This design was run with a modified .lib file in place of the original IHP SG13G2 PDK's. Gate delays, capacitances and power were changed (see the excerpt below), so these are not the results of the original IHP SG13G2. The PDK's .lef, .gds and wire RC files are unchanged.

File: src/rtl/fetch_unit.sv
// Instruction fetch stage: sequences the PC, strobes the combinational
// instruction memory, captures the word into IR and offers it to decode
// over a valid/ready handshake. Runs PROG_LEN words once, or loops forever.
module fetch_unit #(
    parameter int unsigned ADDR_W   = 2,
    parameter int unsigned DATA_W   = 8,
    parameter int unsigned PROG_LEN = 4,
    parameter bit          LOOP     = 1'b0
) (
    input  logic              clk,
    input  logic              rst,
    input  logic              start,
    input  logic              halt,
    output logic [ADDR_W-1:0] im_addr,
    output logic              im_cs,
    input  logic [DATA_W-1:0] im_data,
    output logic              inst_valid,
    input  logic              inst_ready,
    output logic [DATA_W-1:0] inst,
    output logic [1:0]        r1,
    output logic [1:0]        r2,
    output logic [1:0]        wr,
    output logic              rfe,
    output logic [ADDR_W-1:0] pc,
    output logic              busy,
    output logic              done
);

    localparam int unsigned       CNT_W    = $clog2(PROG_LEN + 1);
    localparam logic [CNT_W-1:0]  LAST_CNT = CNT_W'(PROG_LEN - 1);
    localparam logic [CNT_W-1:0]  MAX_CNT  = CNT_W'(PROG_LEN);

    typedef enum logic [1:0] {
        S_IDLE  = 2'd0,
        S_FETCH = 2'd1,
        S_ISSUE = 2'd2,
        S_DONE  = 2'd3
    } state_t;

    state_t             state_q;
    state_t             state_d;
    logic [CNT_W-1:0]   count_q;
    logic               valid_d;
    logic               fetch_c;
    logic               clear_c;
    logic               count_inc_c;
    logic               last_c;

    // The transfer in flight is the final one of a non-looping run
    assign last_c = !LOOP && (count_q == LAST_CNT);

    // Next-state and fetch control; halt overrides everything else
    always_comb begin
        state_d     = state_q;
        valid_d     = inst_valid;
        fetch_c     = 1'b0;
        clear_c     = 1'b0;
        count_inc_c = 1'b0;
        if (halt) begin
            state_d = S_IDLE;
            valid_d = 1'b0;
            clear_c = 1'b1;
        end else begin
            case (state_q)
                S_IDLE: begin
                    if (start) begin
                        state_d = S_FETCH;
                        clear_c = 1'b1;
                    end
                end
                S_FETCH: begin
                    fetch_c = 1'b1;
                    valid_d = 1'b1;
                    state_d = S_ISSUE;
                end
                S_ISSUE: begin
                    if (inst_ready) begin
                        count_inc_c = 1'b1;
                        if (last_c) begin
                            state_d = S_DONE;
                            valid_d = 1'b0;
                        end else begin
                            // back-to-back fetch in the same cycle as the transfer
                            fetch_c = 1'b1;
                        end
                    end
                end
                S_DONE: begin
                    if (start) begin
                        state_d = S_FETCH;
                        clear_c = 1'b1;
                    end
                end
                default: begin
                    state_d = S_IDLE;
                    valid_d = 1'b0;
                    clear_c = 1'b1;
                end
            endcase
        end
    end

    // State, valid flag, PC and issue counter
    always_ff @(posedge clk or posedge rst) begin
        if (rst) begin
            state_q    <= S_IDLE;
            inst_valid <= 1'b0;
            pc         <= '0;
            count_q    <= '0;
        end else begin
            state_q    <= state_d;
            inst_valid <= valid_d;
            if (clear_c) begin
                pc      <= '0;
                count_q <= '0;
            end else begin
                if (fetch_c) begin
                    pc <= pc + ADDR_W'(1);
                end
                // saturates at PROG_LEN; only meaningful when not looping
                if (count_inc_c && (count_q != MAX_CNT)) begin
                    count_q <= count_q + CNT_W'(1);
                end
            end
        end
    end

    // Instruction register: captures memory data only on a strobed fetch
    always_ff @(posedge clk or posedge rst) begin
        if (rst) begin
            inst <= '0;
        end else if (fetch_c) begin
            inst <= im_data;
        end
    end

    // Memory strobe and address; strobe is never raised without a capture
    assign im_cs   = fetch_c;
    assign im_addr = pc;

    // Field decode straight off the IR
    assign r1  = inst[7:6];
    assign r2  = inst[5:4];
    assign wr  = inst[3:2];
    assign rfe = inst[1];

    // Status decode
    assign busy = (state_q == S_FETCH) || (state_q == S_ISSUE);
    assign done = (state_q == S_DONE);

endmodule

File: config.mk
export PLATFORM = ihp-sg13g2
export DESIGN_NAME = fetch_unit
export DESIGN_NICKNAME = d
export VERILOG_FILES = /design/src/rtl/fetch_unit.sv
export SDC_FILE = /design/constraint.sdc
export NUM_CORES = 1
export LEC_CHECK = 0
export ABC_AREA = 1
export BUFFER_PORTS_ARGS = -buffer_cell sg13g2_buf_2
export CAP_MARGIN = 10
export CORE_AREA = 25 25 88 91
export DETAILED_ROUTE_END_ITERATION = 7
export DIE_AREA = 0 0 113 116
export GPL_TIMING_DRIVEN = 0
export LIB_FILES = /design/modified/sg13g2_stdcell_typ_1p20V_25C.lib
export PLACE_DENSITY_LB_ADDON = 0.05
export SETUP_SLACK_MARGIN = 0.05
export SYNTH_ARGS = -nofsm -noshare
export SYNTH_HDL_FRONTEND = slang
export SYNTH_SLANG_ARGS = --single-unit
File: constraint.sdc
create_clock -name clk -period 2.33 [get_ports clk]
set_input_delay 0.466 -clock clk [delete_from_list [all_inputs] [get_ports clk]]
set_output_delay 0.466 -clock clk [all_outputs]
set_load 0.03 [all_outputs]
File: ihp-sg13g2_excerpts/config.mk
# Some lines of ihp-sg13g2/config.mk
# A value set with ?= is a default, which the design's own settings replace.
export DONT_USE_CELLS += \
sg13g2_lgcp_1 \
sg13g2_sighold \
sg13g2_slgcp_1 \
sg13g2_dfrbp_2
export CORE_MARGIN ?= 17.5
export PLACE_DENSITY ?= 0.65
export MIN_ROUTING_LAYER    ?= Metal2
export MAX_ROUTING_LAYER    ?= Metal5
File: ihp-sg13g2_excerpts/tech.lef
# Some lines of ihp-sg13g2/lef/sg13g2_tech.lef
LAYER Metal2
  TYPE ROUTING ;
  DIRECTION VERTICAL ;
  PITCH 0.48 ;
  WIDTH 0.20 ;
END Metal2
LAYER Metal3
  TYPE ROUTING ;
  DIRECTION HORIZONTAL ;
  PITCH 0.42 ;
  WIDTH 0.20 ;
END Metal3
LAYER Metal4
  TYPE ROUTING ;
  DIRECTION VERTICAL ;
  PITCH 0.48 ;
  WIDTH 0.20 ;
END Metal4
LAYER Metal5
  TYPE ROUTING ;
  DIRECTION HORIZONTAL ;
  PITCH 0.42 ;
  WIDTH 0.20 ;
END Metal5
# Some lines of ihp-sg13g2/lef/sg13g2_stdcell.lef
SITE CoreSite
  CLASS CORE ;
  SIZE 0.48 BY 3.78 ;
END CoreSite
File: ihp-sg13g2_excerpts/setRC.tcl
# Some lines of ihp-sg13g2/setRC.tcl
# Resistance in kohm and capacitance in pF, per um of wire. Final timing uses extracted values instead.
set_layer_rc -layer Metal2 -resistance 2.53519E-03 -capacitance 1.69121E-04
set_layer_rc -layer Metal3 -resistance 1.54329E-03 -capacitance 1.82832E-04
set_layer_rc -layer Metal4 -resistance 6.31424E-04 -capacitance 1.66454E-04
set_layer_rc -layer Metal5 -resistance 6.84051E-04 -capacitance 8.57431E-05
set_wire_rc -signal -resistance 2.07259E-03 -capacitance 1.73072E-04
set_wire_rc -clock -resistance 2.48603E-03 -capacitance 1.44812E-04
File: ihp-sg13g2_excerpts/modified/cells.lib
/* modified .lib (not the original values) */
/* Excerpt of the modified library that the flow read. It holds, for a selection of cell families,
   the type with the most instances after synthesis of the first run. Some cells of the worst setup
   path after synthesis of the first run are included. Delay tables are given for some arcs of that
   path, cut to the rows and columns near its slews and loads. The other tables are samples, cut to
   their first index points. Everything else is left out. */
/* /design/modified/sg13g2_stdcell_typ_1p20V_25C.lib (modified) */
library (sg13g2_stdcell_typ_1p20V_25C) {
  delay_model : table_lookup;
  capacitive_load_unit (1,pf);
  leakage_power_unit : "1pW";
  time_unit : "1ns";
  voltage_unit : "1V";
  nom_voltage : 1.2;
  power_lut_template (POWER_7x7ds1) {
    variable_1 : input_transition_time;
    variable_2 : total_output_net_capacitance;
  }
  lu_table_template (TIMING_DELAY_7x7ds1) {
    variable_1 : input_net_transition;
    variable_2 : total_output_net_capacitance;
  }
  power_lut_template (passive_POWER_7x1ds1) {
    variable_1 : input_transition_time;
  }
  cell (sg13g2_a21oi_1) {
    area : 9.072;
    cell_leakage_power : 122.49;
    pin (Y) {
      direction : "output";
      function : "!((A1*A2)+B1)";
      timing () {
        related_pin : "A1";
        timing_sense : negative_unate;
        timing_type : combinational;
        cell_rise (TIMING_DELAY_7x7ds1) {
          index_1 ("0.0186, 0.0966");
          index_2 ("0.001, 0.0234, 0.039");
          values ( \
            "0.0473793, 0.18049, 0.271423", \
            "0.0733743, 0.213274, 0.304635" \
          );
        }
      }
    }
    pin (A1) {
      direction : "input";
      capacitance : 0.00256183;
      rise_capacitance : 0.00253803;
      fall_capacitance : 0.00258563;
    }
    pin (A2) {
      direction : "input";
      capacitance : 0.00259207;
      rise_capacitance : 0.00263145;
      fall_capacitance : 0.00255269;
    }
    pin (B1) {
      direction : "input";
      capacitance : 0.00244655;
      rise_capacitance : 0.00250648;
      fall_capacitance : 0.00238662;
    }
  }
  cell (sg13g2_buf_1) {
    area : 7.2576;
    cell_leakage_power : 123.555;
    pin (X) {
      direction : "output";
      function : "A";
    }
    pin (A) {
      direction : "input";
      capacitance : 0.00235393;
      rise_capacitance : 0.00238444;
      fall_capacitance : 0.00232341;
    }
  }
  cell (sg13g2_buf_8) {
    area : 23.5872;
    pin (X) {
      direction : "output";
      function : "A";
      timing () {
        related_pin : "A";
        timing_sense : positive_unate;
        timing_type : combinational;
        cell_rise (TIMING_DELAY_7x7ds1) {
          index_1 ("0.0186, 0.0966, 0.174, 0.3294");
          index_2 ("0.001, 0.1872");
          values ( \
            "0.0530769, 0.122275", \
            "0.0889946, 0.15931", \
            "0.112362, 0.184543", \
            "0.146152, 0.222573" \
          );
        }
      }
    }
    pin (A) {
      direction : "input";
      capacitance : 0.00890841;
      rise_capacitance : 0.0090572;
      fall_capacitance : 0.00875963;
    }
  }
  cell (sg13g2_dfrbpq_1) {
    area : 48.9888;
    cell_leakage_power : 724.933;
    pin (Q) {
      direction : "output";
      function : "IQ";
      timing () {
        related_pin : "CLK";
        timing_sense : non_unate;
        timing_type : rising_edge;
        cell_rise (TIMING_DELAY_7x7ds1) {
          index_1 ("0.0186, 0.0966, 0.174");
          index_2 ("0.001, 0.0234");
          values ( \
            "0.182885, 0.259221", \
            "0.226843, 0.303851", \
            "0.256876, 0.333742" \
          );
        }
      }
    }
    pin (CLK) {
      direction : "input";
      capacitance : 0.00227114;
      rise_capacitance : 0.00243487;
      fall_capacitance : 0.00208012;
      internal_power () {
        rise_power (passive_POWER_7x1ds1) {
          index_1 ("0.0186, 0.0966");
          values ( \
            "0.0125934, 0.012153" \
          );
        }
      }
    }
    pin (D) {
      direction : "input";
      capacitance : 0.00116409;
      rise_capacitance : 0.00115581;
      fall_capacitance : 0.00117237;
    }
    pin (RESET_B) {
      direction : "input";
      capacitance : 0.00417106;
      rise_capacitance : 0.0041792;
      fall_capacitance : 0.00416427;
    }
    ff (IQ,IQN) {
      clear : "RESET_B'";
      clocked_on : "CLK";
      next_state : "D";
    }
  }
  cell (sg13g2_inv_1) {
    area : 5.4432;
    cell_leakage_power : 54.1828;
    pin (Y) {
      direction : "output";
      function : "!(A)";
      timing () {
        related_pin : "A";
        timing_sense : negative_unate;
        timing_type : combinational;
        cell_rise (TIMING_DELAY_7x7ds1) {
          index_1 ("0.0186, 0.0966, 0.174");
          index_2 ("0.001, 0.0234");
          values ( \
            "0.024472, 0.101027", \
            "0.0474017, 0.151581", \
            "0.0588566, 0.191626" \
          );
        }
      }
      internal_power () {
        related_pin : "A";
        rise_power (POWER_7x7ds1) {
          index_1 ("0.0186, 0.0966, 0.174");
          index_2 ("0.001, 0.0234");
          values ( \
            "0.00183723, 0.00236256", \
            "0.00183668, 0.00207013", \
            "0.00205869, 0.00200273" \
          );
        }
      }
    }
    pin (A) {
      direction : "input";
      capacitance : 0.00235131;
      rise_capacitance : 0.00239374;
      fall_capacitance : 0.00230888;
    }
  }
  cell (sg13g2_nand2_1) {
    area : 7.2576;
    cell_leakage_power : 99.1196;
    pin (Y) {
      direction : "output";
      function : "!(A*B)";
    }
    pin (A) {
      direction : "input";
      capacitance : 0.00308795;
      rise_capacitance : 0.00313257;
      fall_capacitance : 0.00304332;
    }
    pin (B) {
      direction : "input";
      capacitance : 0.00318659;
      rise_capacitance : 0.00331275;
      fall_capacitance : 0.00306041;
    }
  }
  cell (sg13g2_nand2_2) {
    area : 10.8864;
    pin (Y) {
      direction : "output";
      function : "!(A*B)";
      timing () {
        related_pin : "B";
        timing_sense : negative_unate;
        timing_type : combinational;
        cell_fall (TIMING_DELAY_7x7ds1) {
          index_1 ("0.0186, 0.0966");
          index_2 ("0.001, 0.0468");
          values ( \
            "0.0432663, 0.171809", \
            "0.0739886, 0.219497" \
          );
        }
      }
    }
    pin (A) {
      direction : "input";
      capacitance : 0.00598303;
      rise_capacitance : 0.00608212;
      fall_capacitance : 0.00588396;
    }
    pin (B) {
      direction : "input";
      capacitance : 0.00611305;
      rise_capacitance : 0.00636897;
      fall_capacitance : 0.00585713;
    }
  }
  cell (sg13g2_nor2_1) {
    area : 7.2576;
    cell_leakage_power : 62.1926;
    pin (Y) {
      direction : "output";
      function : "!(A+B)";
      internal_power () {
        related_pin : "B";
        rise_power (POWER_7x7ds1) {
          index_1 ("0.0186, 0.0966, 0.174");
          index_2 ("0.001, 0.0234, 0.039");
          values ( \
            "0.00212556, 0.00252312, 0.00252551", \
            "0.00204618, 0.0022821, 0.0023159", \
            "0.00219281, 0.00226105, 0.00227917" \
          );
        }
      }
    }
    pin (A) {
      direction : "input";
      capacitance : 0.0022197;
      rise_capacitance : 0.00219889;
      fall_capacitance : 0.0022405;
    }
    pin (B) {
      direction : "input";
      capacitance : 0.00213091;
      rise_capacitance : 0.00218472;
      fall_capacitance : 0.0020771;
    }
  }
  cell (sg13g2_nor2_2) {
    area : 10.8864;
    pin (Y) {
      direction : "output";
      function : "!(A+B)";
      timing () {
        related_pin : "B";
        timing_sense : negative_unate;
        timing_type : combinational;
        cell_rise (TIMING_DELAY_7x7ds1) {
          index_1 ("0.0186, 0.0966, 0.174");
          index_2 ("0.001, 0.0234, 0.039, 0.0648");
          values ( \
            "0.0295079, 0.0943513, 0.137726, 0.208773", \
            "0.0490057, 0.12658, 0.170929, 0.242473", \
            "0.0590387, 0.153532, 0.201804, 0.275319" \
          );
        }
      }
    }
    pin (A) {
      direction : "input";
      capacitance : 0.00423642;
      rise_capacitance : 0.00420305;
      fall_capacitance : 0.0042698;
    }
    pin (B) {
      direction : "input";
      capacitance : 0.00409115;
      rise_capacitance : 0.00419832;
      fall_capacitance : 0.00398398;
    }
  }
  cell (sg13g2_nor2b_2) {
    area : 12.7008;
    pin (Y) {
      direction : "output";
      function : "!(A+!B_N)";
      timing () {
        related_pin : "A";
        timing_sense : negative_unate;
        timing_type : combinational;
        cell_fall (TIMING_DELAY_7x7ds1) {
          index_1 ("0.0186, 0.0966");
          index_2 ("0.001, 0.0468");
          values ( \
            "0.0190496, 0.0724013", \
            "0.0373307, 0.116291" \
          );
        }
      }
    }
    pin (A) {
      direction : "input";
      capacitance : 0.0041403;
      rise_capacitance : 0.00425443;
      fall_capacitance : 0.00402619;
    }
    pin (B_N) {
      direction : "input";
      capacitance : 0.00195674;
      rise_capacitance : 0.00198926;
      fall_capacitance : 0.00192422;
    }
  }
}
Results with the modified .lib:
---- The excerpt's cells in the synthesized netlist of the first run ----
instances and area
  cell type                     number  total area (µm²)
  nor2_1                        24      174.2
  inv_1                         20      108.9
  dfrbpq_1                      16      783.8
  a21oi_1                       12      108.9
  buf_1                         9       65.3
  nor2_2                        4       43.5
  nand2_1                       3       21.8
  buf_8                         1       23.6
  nor2b_2                       1       12.7
  nand2_2                       1       10.9
  types not in the excerpt (6)  16      152.4
  total                         107     1506.0

---- Slew, load and delay along the worst setup path after synthesis of the first run ----
No wires, ideal clock.
start of the path
  path type ............................... input -> output
  input arrival ........................... 0.4660 ns
arcs
  cell type  pins    transitions   input transition (ns)  output load (pF)  arc delay (ns)  arrival at the output (ns)
  nand2_2    B to Y  rise to fall  0.0000                 0.0084            0.0562          0.5222
  nor2_2     B to Y  fall to rise  0.0604                 0.0042            0.0504          0.5725
  nor2b_2    A to Y  rise to fall  0.0413                 0.0081            0.0338          0.6063
  nor2_2     B to Y  fall to rise  0.0292                 0.0265            0.1075          0.7138
  buf_8      A to X  rise to rise  0.1200                 0.0579            0.1177          0.8315
at the end point
  arrival time ............................ 0.8315 ns
  data required time ...................... 1.8640 ns
  slack ................................... 1.0325 ns

Results with the modified .lib:
==> results of run 1 <==
-- critical path, stage by stage (launching register included) --
cell and delay (ns):
dfrbpq_1 0.24, inv_4 0.04, nor2_2 0.09, nand2_2 0.09
nor2_2 0.06, nor2b_2 0.04, nor2_2 0.06, buf_1 0.17
buf_8 0.12, buf_2 0.10
-- cells in the mapped netlist --
master / n
nand2_1: 3
inv_4: 1
nor2_1: 24
dfrbpq_1: 16
nor2b_1: 4
nor3_1: 8
inv_2: 1
nand2_2: 1
nor2_2: 4
buf_1: 9
nor4_1: 1
inv_1: 20
nor2b_2: 1
buf_8: 1
a21oi_2: 1
a21oi_1: 12
-- final cells by class --
cell class | instances | share of cell area
flip-flops and latches | 16 | 0.411
plain buffers | 10 | 0.0467
repair buffers | 40 | 0.186
multi-input cells | 59 | 0.266
clock buffers | 5 | 0.0238
inverters | 22 | 0.0667
-- power by group --
group	switching [mW]	internal, mW
combinational	0.270	0.178
sequential	0.0337	0.558
clock	0.0512	0.0481
total	0.355	0.784
-- worst min path at each step --
stage | start | cells after the start | endpoint | slack (ns)
5_1_grt | inst[0] | 2 | inst[0] | 0.34
3_3_place_gp | inst[0] | 2 | inst[0] | 0.32
3_5_place_dp | inst[0] | 2 | inst[0] | 0.32
2_1_floorplan | count_q[1] | 2 | count_q[1] | 0.31
4_1_cts | inst[0] | 2 | inst[0] | 0.34
6_report | inst[0] | 2 | inst[0] | 0.33
-- metrics by stage --
stage / hold slack [ns] / instance area [µm²]
after detailed placement: 0.321 / 1860
after global placement: 0.319 / 1820
after floorplan: 0.309 / 1510
final: 0.331 / 1910
after CTS: 0.335 / 1910
after global routing: 0.342 / 1910
-- placed cells by master (no fill, tap or decap) --
cell      count
inv_1        20
inv_4         1
nor2_2        4
nor4_1        1
nor3_1        8
dfrbpq_1     16
nand2_1       3
buf_1        14
a21oi_2       1
nor2b_1       4
inv_2         1
nand2_2       1
buf_8         1
nor2b_2       1
buf_2        40
nor2_1       24
a21oi_1      12
-- flip-flops by register name, indices dropped and copies added (netlist names) --
name        count
count_q         3
im_addr         2
state_q         2
inst            8
inst_valid      1
-- routing by layer --
| metal | GRT usage | vias to the layer above |
|---|---|---|
| Metal5 | 0 | - |
| Metal4 | 0 | 0 |
| Metal3 | 0.0591 | 2 |
| Metal2 | 0.0858 | 299 |
| Metal1 | - | 421 |
-- logic make-up (layout without fill, tap and decap cells) --
logic type / count (synthesis) / count (layout) / share of synthesized area
compound gates: 13 / 13 / 0.0819
buf+inv: 32 / 77 / 0.143
flops: 16 / 16 / 0.520
simple gates: 46 / 46 / 0.254
==> impl_metrics.yaml, run 1 <==
global_route:
  antenna_found_initial: 0
  grt_pass1_wl_mm: 4.87
  grt_pass1_vias: 762
  gr-total-overflow: 0
  grt_max_degree: 9
  grt_usage: 0.0356
power_and_ir_drop:
  leakagePower_nw: 202
  p_per_area_mw_per_mm2: 598
  power_mw: 1.14
  ir_drop_v: 0.00861
place:
  pre_cts_slack_ns: 0.698
  dp_cells: 147
  gp_congestion: 0.496
  hpwlAfterDp_mm: 2.65
  port_buffers: 35
clock_tree:
  cts.sinks: 16
  cts_resized: 0
  clk_latency_ns: 0.17
  tritoncts: "done"
  cts_hold_buffers: 0
  h-tree-depth: 2
  cts-root-buf: "buf_2"
  cts_setup_buffers: 0
  cts.clk_slew.worst_paths_ns: 0.04
  clock_path_buffers: 2
  numCtsBuffers: 5
timing:
  setup_viol: 0
  setup_ws_ns: 0.677
  worst_slew_pin_slew_ns: 0.182
  slew_headroom: 0.927
  hold_viol_final: 0
  drv_fanout: 0
  max_freq_ghz: 0.605
  clock_skew_ns: 0.00128
  rsz0062_at_grt: "no"
  min_period_over_period: 0.709
  period_needed_ns: 1.65
  tns_ns: 0
  slew_violations: 0
final_layout:
  final_cells: 152
  num-nets-final: 167
  syn2layout_area_growth_pct: 26.5
  multiInputGateArea_um2: 506
  register_area_um2: 784
  nFillCells: 264
  post-route-util: 0.475
  num_antenna_cells: 0
  drive_gt1_frac: 0.329
critical_path:
  reg2regPathDepth: 11
  worst-endpoint-arrival_ns: 1.19
  critPathLaunch: "state_q[1]"
  crit_end: "im_cs"
  cp-end-kind: "primary output"
  worst_ep_required_time_ns: 1.86
  r2r_end: "inst[0]"
  cp_max_fo: 8
  crit_path_start_kind: "flop"
  crit_type: "reg -> out"
  rr_startpoint: "state_q[1]"
  r2r_slack_ns: 1.01
synth:
  synth_area_mm2: 0.00151
  ys_warn_count: 1
  synth_nets: 120
  ys_seq_elements: 16
  synth_top_area_share: 0.520
  yosysTopAreaCell: "dfrbpq_1"
  synth_seq_area_share: 0.520
  synth.distinct_cells: 16
  synthTopCellsByArea: "dfrbpq_1 52%, nor2_1 12%, inv_1 7.2%"
  syn_avg_cell_area_um2: 14.1
  synthCells: 107
route:
  wl_metal2_mm: 1.73
  drt-total-wl_mm: 3.17
  detail_route.iter0.violations: 55
  routed.top_layer: "Metal4"
  ant_nets: 0
  drc: 0
  post_drt_wl_per_cell_um: 20.8
  viasPerCell: 4.75
  routed-wl-metal4_um: 5
  first_pass_iters: 4
  vias: 722
  wl_metal3_mm: 1.43
flow_run:
  drv_cap: 0
run_status:
  status: "complete, no violations"
floorplanning:
  tap_cells: 0
  die_w_um: 113
  core_area_mm2: 0.00401
  placementRows: 17
  ios: 36
  dieArea_mm2: 0.0131
  start_util: 0.376
  die_y_um: 116
worst_hold_path:
  hold_path_class: "reg -> reg"
(Power assumes the default switching activity.)
==> inputs of run 2 (changes only) <==
- clock period: 2.33 -> 1.38 ns (I/O delays scaled with it)
Results with the modified .lib:
==> impl_metrics.yaml, run 2 (synthesis results as in run 1) <==
power_and_ir_drop:
  ir_drop_v: 0.00976
  leakagePower_nw: 192
  p_per_area_mw_per_mm2: 993
timing:
  min_period_over_period: 0.856
  hold_viol_final: 0
  max_freq_ghz: 0.846
  period_needed_ns: 1.18
  worst_slew_pin_slew_ns: 0.183
  clock_skew_ns: 0.00305
  setup_ws_ns: 0.198
  slew_violations: 0
  drv_fanout: 0
  hold_ws_ns: 0.269
  slew_headroom: 0.927
  setup_viol: 0
  rsz0062_at_grt: "no"
  tns_ns: 0
worst_hold_path:
  hold_path_class: "in -> reg"
clock_tree:
  clk_latency_ns: 0.17
  tritoncts: "done"
  clock_path_buffers: 2
  cts-root-buf: "buf_2"
  numCtsBuffers: 5
  h-tree-depth: 2
  cts.clk_slew.worst_paths_ns: 0.04
  cts.sinks: 16
  cts_hold_buffers: 0
floorplanning:
  placementRows: 17
  start_util: 0.376
  tap_cells: 0
  core_area_mm2: 0.00401
  die_y_um: 116
  dieArea_mm2: 0.0131
  die_w_um: 113
  ios: 36
final_layout:
  num_antenna_cells: 0
  nFillCells: 261
  drive_gt1_frac: 0.329
  regMostFlops: "inst"
  num-nets-final: 176
  syn2layout_area_growth_pct: 33.9
  largest_reg_flops: 8
  largestRegisters: "inst x8, count_q x3"
  final_common_cell: "buf_2"
  final_cell_mix: "39 x buf_2, 23 x nor2_1, 23 x buf_1"
global_route:
  grt_max_degree: 9
  grt_usage: 0.0357
  antenna_found_initial: 0
  grt_pass1_vias: 765
  gr-total-overflow: 0
  grt_pass1_wl_mm: 4.89
critical_path:
  worst-endpoint-arrival_ns: 0.91
  crit_path_start_kind: "flop"
  worst_ep_required_time_ns: 1.10
  cp-end-kind: "primary output"
  crit_type: "reg -> out"
  cp_max_fo: 6
route:
  drt-total-wl_mm: 3.27
  first_pass_iters: 4
  detail_route.iter0.violations: 46
  ant_nets: 0
  viasPerCell: 4.76
  vias: 767
  drc: 0
  post_drt_wl_per_cell_um: 20.3
place:
  gp_congestion: 0.496
  hpwlAfterDp_mm: 2.65
  pre_cts_slack_ns: 0.0584
  port_buffers: 35
run_status:
  status: "complete, no violations"
flow_run:
  drv_cap: 0
## run 2: cell count changes in the layout (fill, tap and decap cells not counted), sizes merged
| cell | previous run | this run |
|---|---|---|
| buf | 55 | 64 |
## run 2: critical path, stage by stage (launching register included)
cell,delay (ns)
dfrbpq_2,0.23
inv_4,0.04
nor2_2,0.06
nand2_2,0.07
nor2_2,0.06
nor2b_2,0.03
nor2_2,0.07
buf_8,0.09
buf_16,0.07
## run 2: layer usage
layer	vias to the layer above	track usage	routed length, µm
Metal1	438	-	-
Metal3	5	0.0591	1440
Metal2	324	0.0861	1800
Metal5	-	0	0
Metal4	0	0	30
## run 2: metrics by stage
step,total power [mW],instance area [µm²],instances,util
after floorplan,1.48,1510,107,-
after global routing,2.12,2020,161,0.503
after global placement,1.76,1820,142,0.455
after detailed placement,1.79,1860,147,0.464
final,2.00,2020,161,0.503
after CTS,1.98,1950,154,0.486
## run 2: worst paths after layout
path	startpoint	to	slack (ns)	depth (start not counted)
setup / recovery	state_q[1]	im_cs	0.20	8
hold / removal	im_data[4]	inst[4]	0.27	3
setup reg to reg	state_q[1]	inst[0]	0.31	10
hold reg to reg	inst[0]	inst[0]	0.33	2
max in group asynchronous	rst	inst[7]	0.79	3
min in group asynchronous	rst	state_q[1]	0.56	3
## run 2: what timing repair did
item,in CTS,in global routing
gates resized for setup,6,3
pin swaps,2,3
setup buffers,2,8
setup endpoints to repair,3,1
## run 2: report_power, final
group | internal (mW) | switching (mW)
sequential | 0.944 | 0.0566
clock | 0.0813 | 0.0881
combinational | 0.360 | 0.472
total | 1.39 | 0.617
## run 2: final cells by class
| type | instances | area (µm²) | share of cell area |
|---|---|---|---|
| plain buffers | 9 | 65.3 | 0.0324 |
| inverters | 22 | 127 | 0.0630 |
| multi-input cells | 59 | 513 | 0.255 |
| clock buffers | 5 | 45.4 | 0.0225 |
| flip-flops and latches | 16 | 786 | 0.390 |
| repair buffers | 50 | 479 | 0.238 |
==> inputs of run 3 (changes only) <==
- PLACE_DENSITY: unset -> 0.8
- PLACE_DENSITY_LB_ADDON: 0.05 -> unset
- RECOVER_POWER: unset -> 25
Results with the modified .lib:
==> impl_metrics.yaml, run 3 (synthesis results as in run 1) <==
flow_run:
  drv_cap: 0
final_layout:
  nFillCells: 265
  num-nets-final: 172
  drive_gt1_frac: 0.318
  largest_reg_flops: 8
  largestRegisters: "inst x8, count_q x3"
  syn2layout_area_growth_pct: 31.1
  final_common_cell: "buf_2"
  regMostFlops: "inst"
  num_antenna_cells: 0
  final_cell_mix: "34 x buf_2, 23 x nor2_1, 23 x buf_1"
clock_tree:
  tritoncts: "done"
  cts.sinks: 16
  cts.clk_slew.worst_paths_ns: 0.04
  numCtsBuffers: 5
  cts-root-buf: "buf_2"
  cts_hold_buffers: 0
  h-tree-depth: 2
  clk_latency_ns: 0.18
  clock_path_buffers: 2
route:
  drt-total-wl_mm: 3.55
  ant_nets: 0
  drc: 0
  post_drt_wl_per_cell_um: 22.6
  first_pass_iters: 4
  detail_route.iter0.violations: 42
  vias: 817
  viasPerCell: 5.20
timing:
  period_needed_ns: 1.24
  max_freq_ghz: 0.807
  rsz0062_at_grt: "no"
  hold_viol_final: 0
  slew_headroom: 0.928
  clock_skew_ns: 0.00451
  tns_ns: 0
  setup_viol: 0
  drv_fanout: 0
  worst_slew_pin_slew_ns: 0.180
  slew_violations: 0
  min_period_over_period: 0.897
critical_path:
  cp_num_cells: 9
  worstPathCellList: "inv_4 -> nor2_2 -> nand2_2 -> nor2_2 -> nor2b_2 -> nor2_2 -> buf_8 -> buf_8 -> buf_8"
  reg2regPathDepth: 11
  crit_type: "reg -> out"
  crit_path_start_kind: "flop"
  critPathTopFamily: "simple AND/OR/NAND/NOR gates"
  cp-end-kind: "primary output"
  max_stage_delay_ns: 0.23
  worst-endpoint-arrival_ns: 0.96
  cp_slowest_cell: "dfrbpq_2"
  cp_num_buf_inv: 4
  worst_ep_required_time_ns: 1.10
  cp_max_fo: 4
worst_hold_path:
  hold_path_class: "in -> reg"
  hold_depth: 3
place:
  port_buffers: 35
  hpwlAfterDp_mm: 2.91
  gp_congestion: 0.524
floorplanning:
  ios: 36
  start_util: 0.376
  core_area_mm2: 0.00401
  tap_cells: 0
  die_y_um: 116
  placementRows: 17
  die_w_um: 113
  dieArea_mm2: 0.0131
power_and_ir_drop:
  leakagePower_nw: 196
  power_mw: 2.00
  ir_drop_v: 0.00787
  p_per_area_mw_per_mm2: 1010
global_route:
  grt_pass1_wl_mm: 5.52
  grt_pass1_vias: 818
  grt_max_degree: 9
  antenna_found_initial: 0
  grt_usage: 0.0402
  gr-total-overflow: 0
run_status:
  status: "complete, no violations"
==> run 3: cell types whose count changed in the layout (fill, tap and decap cells not counted), sizes merged <==
cell and delta:
buf -4
==> run 3: area by class of cell <==
| cell class | count | area [µm²] | share of cell area |
|---|---|---|---|
| sequential | 16 | 787 | 0.399 |
| multi-input combinational | 59 | 513 | 0.260 |
| timing repair buffer | 45 | 412 | 0.209 |
| inverter | 22 | 127 | 0.0643 |
| buffer | 10 | 88.9 | 0.0450 |
| clock buffer | 5 | 45.4 | 0.0230 |
==> run 3: final timing paths <==
path                            slack [ns]         end  startpoint
worst min-delay path                  0.26     inst[5]  im_data[5]
worst max-delay path                  0.14       im_cs  state_q[1]
worst min register to register        0.34     inst[0]     inst[0]
worst max register to register        0.26     inst[0]  state_q[1]
min in group asynchronous             0.35  im_addr[1]         rst
max in group asynchronous             0.55  im_addr[0]         rst
==> run 3: metrics by stage <==
stage               hold WS, ns  utilization  setup WS (ns)  cell area, µm²  instances
floorplan                 0.309            -          0.398            1510        107
global placement          0.321        0.455          0.177            1820        142
detailed placement        0.328        0.464          0.110            1860        147
CTS                       0.259        0.483         0.0553            1940        154
global route              0.250        0.492         0.0518            1970        157
finish                    0.264        0.492          0.141            1970        157
==> run 3: report_power, final <==
group          switching, mW  internal (mW)
Sequential            0.0655          0.946
Clock                 0.0925         0.0813
Combinational          0.486          0.325
==> run 3: routing by layer <==
layer / track usage / wire length [µm] / vias to the layer above
Metal1: - / - / 431
Metal4: 0 / 113 / 0
Metal5: 0 / 0 / -
Metal2: 0.105 / 1970 / 355
Metal3: 0.0605 / 1470 / 31
==> run 3: worst register-to-register path: stages (launching register included) <==
cell and delay [ns]:
dfrbpq_2 0.23, inv_4 0.04, nor2_2 0.06, nand2_2 0.07, nor2_2 0.05, nor2b_2 0.04, nor2_2 0.07, buf_8 0.09
buf_8 0.06, buf_1 0.15, nor2_2 0.06, a21oi_2 0.05
==> run 3: timing repair <==
item,in CTS,in global routing
pin swaps,2,2
cloned,0,0
setup buffers,2,3
setup endpoints to repair,1,1
gates resized for setup,5,4
